===== config.mk =====
export PLATFORM = ihp-sg13g2
export DESIGN_NAME = pwm_ramp_duty_gen
export DESIGN_NICKNAME = d
export VERILOG_FILES = /design/src/rtl/pwm_ramp_duty_gen.sv
export SDC_FILE = /design/constraint.sdc
export NUM_CORES = 1
export LEC_CHECK = 0
export ABC_AREA = 1
export ABC_CLOCK_PERIOD_IN_PS = 2750
export BUFFER_PORTS_ARGS = -buffer_cell sg13g2_buf_2
export CAP_MARGIN = 20
export CORE_MARGIN = 35
export CORE_UTILIZATION = 61
export CTS_CLUSTER_DIAMETER = 80
export DETAILED_ROUTE_END_ITERATION = 12
export PLACE_DENSITY = 0.85
export SYNTH_ARGS = -nofsm -noshare
export SYNTH_HDL_FRONTEND = slang
export SYNTH_SLANG_ARGS = --single-unit

===== constraint.sdc =====
create_clock -name clk -period 2.75 [get_ports clk]
set_input_delay 0.1375 -clock clk [delete_from_list [all_inputs] [get_ports clk]]
set_output_delay 0.1375 -clock clk [all_outputs]
set_load 0.02 [all_outputs]

===== src/rtl/pwm_ramp_duty_gen.sv =====
`default_nettype none
// ============================================================================
// Module   : pwm_ramp_duty_gen
// Brief    : Operand generator for a PWM comparator. Produces a prescaled
//            free-running ramp and a button-driven saturating duty value.
//            A new duty is applied only at ramp wrap, so the PWM period that
//            is in progress never sees a mid-period change.
// Revision : 1.0 - initial release
// ============================================================================
module pwm_ramp_duty_gen #(
  parameter int WIDTH     = 4,
  parameter int PRESCALE  = 8,
  parameter int DUTY_INIT = 8,
  parameter int STEP      = 1
) (
  input  logic             clk,
  input  logic             rst,
  input  logic             en,
  input  logic             btn_up,
  input  logic             btn_down,
  output logic [WIDTH-1:0] ramp,
  output logic [WIDTH-1:0] duty,
  output logic [WIDTH-1:0] duty_pending,
  output logic             period_start,
  output logic             sat_hi,
  output logic             sat_lo
);

  // Prescaler is wide enough for any PRESCALE up to 65535.
  localparam int               PS_W        = 16;
  localparam logic [PS_W-1:0]  PS_LAST     = PS_W'(PRESCALE - 1);
  localparam logic [WIDTH-1:0] MAX_VAL     = {WIDTH{1'b1}};
  localparam logic [WIDTH-1:0] INIT_VAL    = WIDTH'(DUTY_INIT);
  localparam logic [WIDTH:0]   STEP_EXT    = (WIDTH+1)'(STEP);
  localparam logic [WIDTH:0]   MAX_EXT     = {1'b0, MAX_VAL};
  localparam logic             SAT_HI_INIT = (INIT_VAL == MAX_VAL);
  localparam logic             SAT_LO_INIT = (INIT_VAL == '0);

  // Button synchronizers and edge-detect history.
  logic up_s1_q, up_s2_q, up_prev_q;
  logic dn_s1_q, dn_s2_q, dn_prev_q;
  logic up_p, down_p;

  // Ramp, prescaler and duty state.
  logic [PS_W-1:0]  presc_q, presc_d;
  logic [WIDTH-1:0] ramp_q, ramp_d;
  logic [WIDTH-1:0] duty_q, duty_d;
  logic [WIDTH-1:0] dp_q, dp_d;
  logic             ps_q, ps_d;
  logic             sat_hi_q, sat_hi_d;
  logic             sat_lo_q, sat_lo_d;
  logic [WIDTH:0]   sum_ext, diff_ext;
  logic             tick, wrap;

  // Two-flop synchronizers followed by one history flop per button.
  always_ff @(posedge clk or posedge rst) begin
    if (rst) begin
      up_s1_q   <= 1'b0;
      up_s2_q   <= 1'b0;
      up_prev_q <= 1'b0;
      dn_s1_q   <= 1'b0;
      dn_s2_q   <= 1'b0;
      dn_prev_q <= 1'b0;
    end else begin
      up_s1_q   <= btn_up;
      up_s2_q   <= up_s1_q;
      up_prev_q <= up_s2_q;
      dn_s1_q   <= btn_down;
      dn_s2_q   <= dn_s1_q;
      dn_prev_q <= dn_s2_q;
    end
  end

  // Single-cycle press pulses; a held button yields only one pulse.
  assign up_p   = up_s2_q & ~up_prev_q;
  assign down_p = dn_s2_q & ~dn_prev_q;

  // Pending duty: one extra bit of headroom so the clamp can see overflow
  // and underflow instead of wrapping.
  always_comb begin
    sum_ext  = {1'b0, dp_q} + STEP_EXT;
    diff_ext = {1'b0, dp_q} - STEP_EXT;
    dp_d     = dp_q;
    if (up_p && !down_p) begin
      dp_d = (sum_ext > MAX_EXT) ? MAX_VAL : sum_ext[WIDTH-1:0];
    end else if (down_p && !up_p) begin
      dp_d = diff_ext[WIDTH] ? '0 : diff_ext[WIDTH-1:0];
    end
    sat_hi_d = (dp_d == MAX_VAL);
    sat_lo_d = (dp_d == '0);
  end

  // Prescaler, ramp and wrap-time duty transfer.
  always_comb begin
    tick    = en && (presc_q == PS_LAST);
    wrap    = tick && (ramp_q == MAX_VAL);
    presc_d = presc_q;
    ramp_d  = ramp_q;
    if (en) begin
      presc_d = tick ? '0 : presc_q + PS_W'(1);
    end
    if (tick) begin
      ramp_d = ramp_q + WIDTH'(1);
    end
    // dp_q (not dp_d) so an update landing on the wrap edge waits a period.
    duty_d = wrap ? dp_q : duty_q;
    ps_d   = wrap;
  end

  // Main state register; reset discards any in-flight duty change.
  always_ff @(posedge clk or posedge rst) begin
    if (rst) begin
      presc_q  <= '0;
      ramp_q   <= '0;
      duty_q   <= INIT_VAL;
      dp_q     <= INIT_VAL;
      ps_q     <= 1'b0;
      sat_hi_q <= SAT_HI_INIT;
      sat_lo_q <= SAT_LO_INIT;
    end else begin
      presc_q  <= presc_d;
      ramp_q   <= ramp_d;
      duty_q   <= duty_d;
      dp_q     <= dp_d;
      ps_q     <= ps_d;
      sat_hi_q <= sat_hi_d;
      sat_lo_q <= sat_lo_d;
    end
  end

  assign ramp         = ramp_q;
  assign duty         = duty_q;
  assign duty_pending = dp_q;
  assign period_start = ps_q;
  assign sat_hi       = sat_hi_q;
  assign sat_lo       = sat_lo_q;

endmodule
`default_nettype wire


# Yosys cells after proc, flatten, opt, wreduce, memory -nomap -nowiden
# Cells that the tools add are included.
# op_classes
addsub	4
order_cmp	1
eq_ne	3
n_mux	5
bitwise	4
n_reduce_logical	7
# op_table
op	count
$add A16 B1 Y16 const B	1
$eq A16 B3 Y1 const B	1
$mux W16	1
$mux W4	4
$eq A4 B4 Y1 const B	2
$add A4 B1 Y5 const B	1
$gt A5 B4 Y1 const B	1
$sub A4 B1 Y5 const B	1
$add A4 B1 Y4 const B	1
$logic_and A1 B1 Y1	4
$logic_not A4 Y1	1
$and A1 B1 Y1	2
$logic_not A1 Y1	2
$not A1 Y1	2
# totals
register_bits	37
word_cells	37

# Depth between registers and ports, before layout
# logic_depth
ltp_word	7
depth_mapped	11
mapped_depth_nobuf	11

# Worst setup path after synthesis
# OpenSTA, ideal clock, no wires.
# synth_timing
path_type	reg2reg
from	register presc_q[4]
to	register presc_q[14]
setup_ns	0.119
arrival_ns	0.893
path_slack_ns	1.738
stages_incl_launch_ff	8
path_buffers	0
cell_sequence	dfrbpq_1 -> inv_1 -> nor3_2 -> nand4_1 -> nor3_2 -> nand2_1 -> nand2_1 -> nand2_1
# synth_between
elab_chain_cells	3
elab_cells_between_ends	4
# synth_rtl
item	line_no	source
start: declaration	45	logic [PS_W-1:0] presc_q, presc_d;
start signal: assignment	121	presc_q <= presc_d;
branches (longest 2 deep; another with $add A16 B1 Y16)	n/a	
$mux W16 (*)	100	presc_d = tick ? '0 : presc_q + PS_W'(1);
# Mark *: on every way between the ends.
# A chain may end at the register's enable or synchronous reset.

# Worst setup path in the final report
# Ends and elaborated chain as after synthesis.

==> flow_summary.toml <==
[outcome]
status = "complete, no violations"

[synthesis]
syn_inst = 195
synth_top_cell_by_area = "dfrbpq_1"
synth_area_per_cell_um2 = 16.1
synth.top_cell.area_share = 0.579
syn_nets = 200
ys_types = 19
ys_seq_area_frac = 0.579
synth_seq_cells = 37
syn_area_mm2 = 0.00313
synth_area_leaders = "dfrbpq_1 58%, nand2_1 8.3%, inv_1 6.6%"
yosys_warnings = 1

[flow_run]
maxCapViolCount = 0

[global_routing]
grt_pass1_vias = 1326
grt_pass1_wl_um = 7970
grt_max_degree = 9
antenna_found_initial = 0
grt_overflow = 0
grt_use_total = 0.0352

[critical_path]
cp-startpoint = "presc_q[4]$_DFFE_PP0P_"
critPathKind = "reg -> reg"
crit_top_cell = "nand2_1"
crit-reg2reg-launch = "presc_q[4]$_DFFE_PP0P_"
crit_path_end_kind = "register"
critPathRequiredTime_ns = 2.85
crit_path_start_kind = "register"
cp_max_fo = 4
slowest_stage = "nand4_1"
rr_worst_depth = 7
cp.arrival_ns = 1.30
cp_slowest_stage_delay_ns = 0.29
crit_chain = "inv_1 -> nor3_2 -> nand4_1 -> nor3_2 -> nand2_1 -> nand2_1 -> nand2_1"

[floorplan]
start_util = 0.643
taps = 0
die_x_um = 142
num_io_pins = 20
rows = 18
dieArea_mm2 = 0.0201
dieHeight_um = 142
core_area_mm2 = 0.00487

[cells_and_area]
layout_common_cells = "41 x inv_1, 37 x dfrbpq_1, 36 x nand2_1"
fin_area_mm2 = 0.00351
area_growth_pct = 12.3
instances_no_fill = 233
final_common_cell = "inv_1"
nets = 237
diodes = 0
drive_gt1_frac = 0.146

[clocking]
cts_buffer_depth = 2
tritoncts = "done"
clkSinkCount = 37
cts_resized = 0
htreeDepth = 3
clockRootBuffer = "buf_4"
clk_latency_ns = 0.22
clk_pin_slew_worst_paths_ns = 0.04
cts_buffers = 9

[timing]
drv_fanout = 0
finalSetupTns_ns = 0
worst_pin_slew_ns = 0.297
slew_viol_final = 0
timing.final.ws_setup_ns = 1.55
setup_viol = 0
hold_viol = 0
max-slew-margin-rel = 0.881
finalCritPeriodShare = 0.436
fin_skew_ns = 0.00530
period_minus_slack_ns = 1.20
fmax_ghz = 0.834
rsz0062_at_grt = "false"

[place]
pre_cts_ws_ns = 1.58
place_area_mm2 = 0.00333
port-buffer-count = 19
routabilityCongestion = 0.518
hpwl_um = 4010
dp.cells = 219

[route]
metal3_length_um = 2090
drtIter0Drc = 106
ant_nets = 0
vias_per_cell = 5.70
routed_wl_um = 4990
avgRoutedWirePerCell_um = 21.4
wl_metal4_um = 154
drt_pass1_iterations = 4
num_vias = 1327
metal2_length_um = 2740
drc = 0

[power]
peakVddDrop_mv = 3.51
power_mw = 1.38
power.density_mw_per_mm2 = 392
leakagePower_nw = 102

[min_path]
min_from = "en"
whs_path_depth = 3
min_path_type = "in -> reg"
-- final timing paths --
path                                              to  slack [ns]
max                          presc_q[14]$_DFFE_PP0P_        1.55
max in group asynchronous  duty_pending[2]$_DFF_PP0_        2.04
max reg2reg                  presc_q[14]$_DFFE_PP0P_        1.55
min reg2reg                        dn_s2_q$_DFF_PP0_        0.20
min in group asynchronous          dn_s1_q$_DFF_PP0_        0.22
min                           presc_q[7]$_DFFE_PP0P_        0.18
-- worst max-delay path: cells and delay by family (launching register included) --
family / cells / cell delay, ns
simple gates: 6 / 0.79
buf+inv: 1 / 0.08
flops: 1 / 0.22
-- cell families after synthesis --
logic type	synth area share
xor+xnor	0.0557
simple gates	0.247
flops	0.579
buf+inv	0.0742
compound gates	0.0440
-- where the power goes --
| group | total [mW] | switching, mW | internal (mW) |
|---|---|---|---|
| Sequential | 0.897 | 0.0543 | 0.843 |
| Combinational | 0.238 | 0.153 | 0.0854 |
| Clock | 0.241 | 0.118 | 0.123 |
| Total | 1.38 | 0.325 | 1.05 |
-- what timing repair did --
action | 4_1_cts | 5_1_grt
endpoints found under the hold margin | 2 | 0
setup buffers | 0 | 0
hold buffers | 2 | 0
-- final cells by class --
| cell class | instances | area [µm²] |
|---|---|---|
| Clock inverter | 3 | 16.3 |
| Inverter | 39 | 214 |
| Multi-Input combinational cell | 117 | 1090 |
| Timing Repair Buffer | 28 | 256 |
| Sequential cell | 37 | 1810 |
| Fill cell | 226 | 1350 |
| Clock buffer | 9 | 131 |
-- routing by layer --
layer | track usage | share of wire | up-vias
Metal1 | - | - | 718
Metal2 | 0.0908 | 0.55 | 579
Metal3 | 0.0531 | 0.42 | 30
Metal4 | 0.00113 | 0.031 | 0
Metal5 | 0 | 0 | -
-- Yosys cell counts --
cell type,n
xor2_1,2
nand2_2,1
nor2b_1,4
o21ai_1,5
nand2_1,36
buf_2,2
xnor2_1,10
and3_1,1
a21oi_1,9
nor3_1,5
inv_1,38
a22oi_1,1
nand3_1,16
nor4_1,1
dfrbpq_1,37
nor2_1,15
nor3_2,4
nand4_1,7
inv_2,1
-- through the flow --
stage | hold slack (ns) | utilization
after global placement | 0.187 | 0.685
after CTS | 0.162 | 0.722
after detailed placement | 0.186 | 0.685
after global routing | 0.177 | 0.722
final | 0.177 | 0.722
after floorplan | 0.170 | -
-- registers in the layout (all words and copies together) (netlist names) --
register      count
presc_q          16
duty              4
duty_pending      4
ramp              4
dn_prev_q         1
dn_s1_q           1
dn_s2_q           1
period_start      1
sat_hi            1
sat_lo            1
up_prev_q         1
up_s1_q           1
up_s2_q           1
Note: power is estimated with default switching activity, not from simulation.
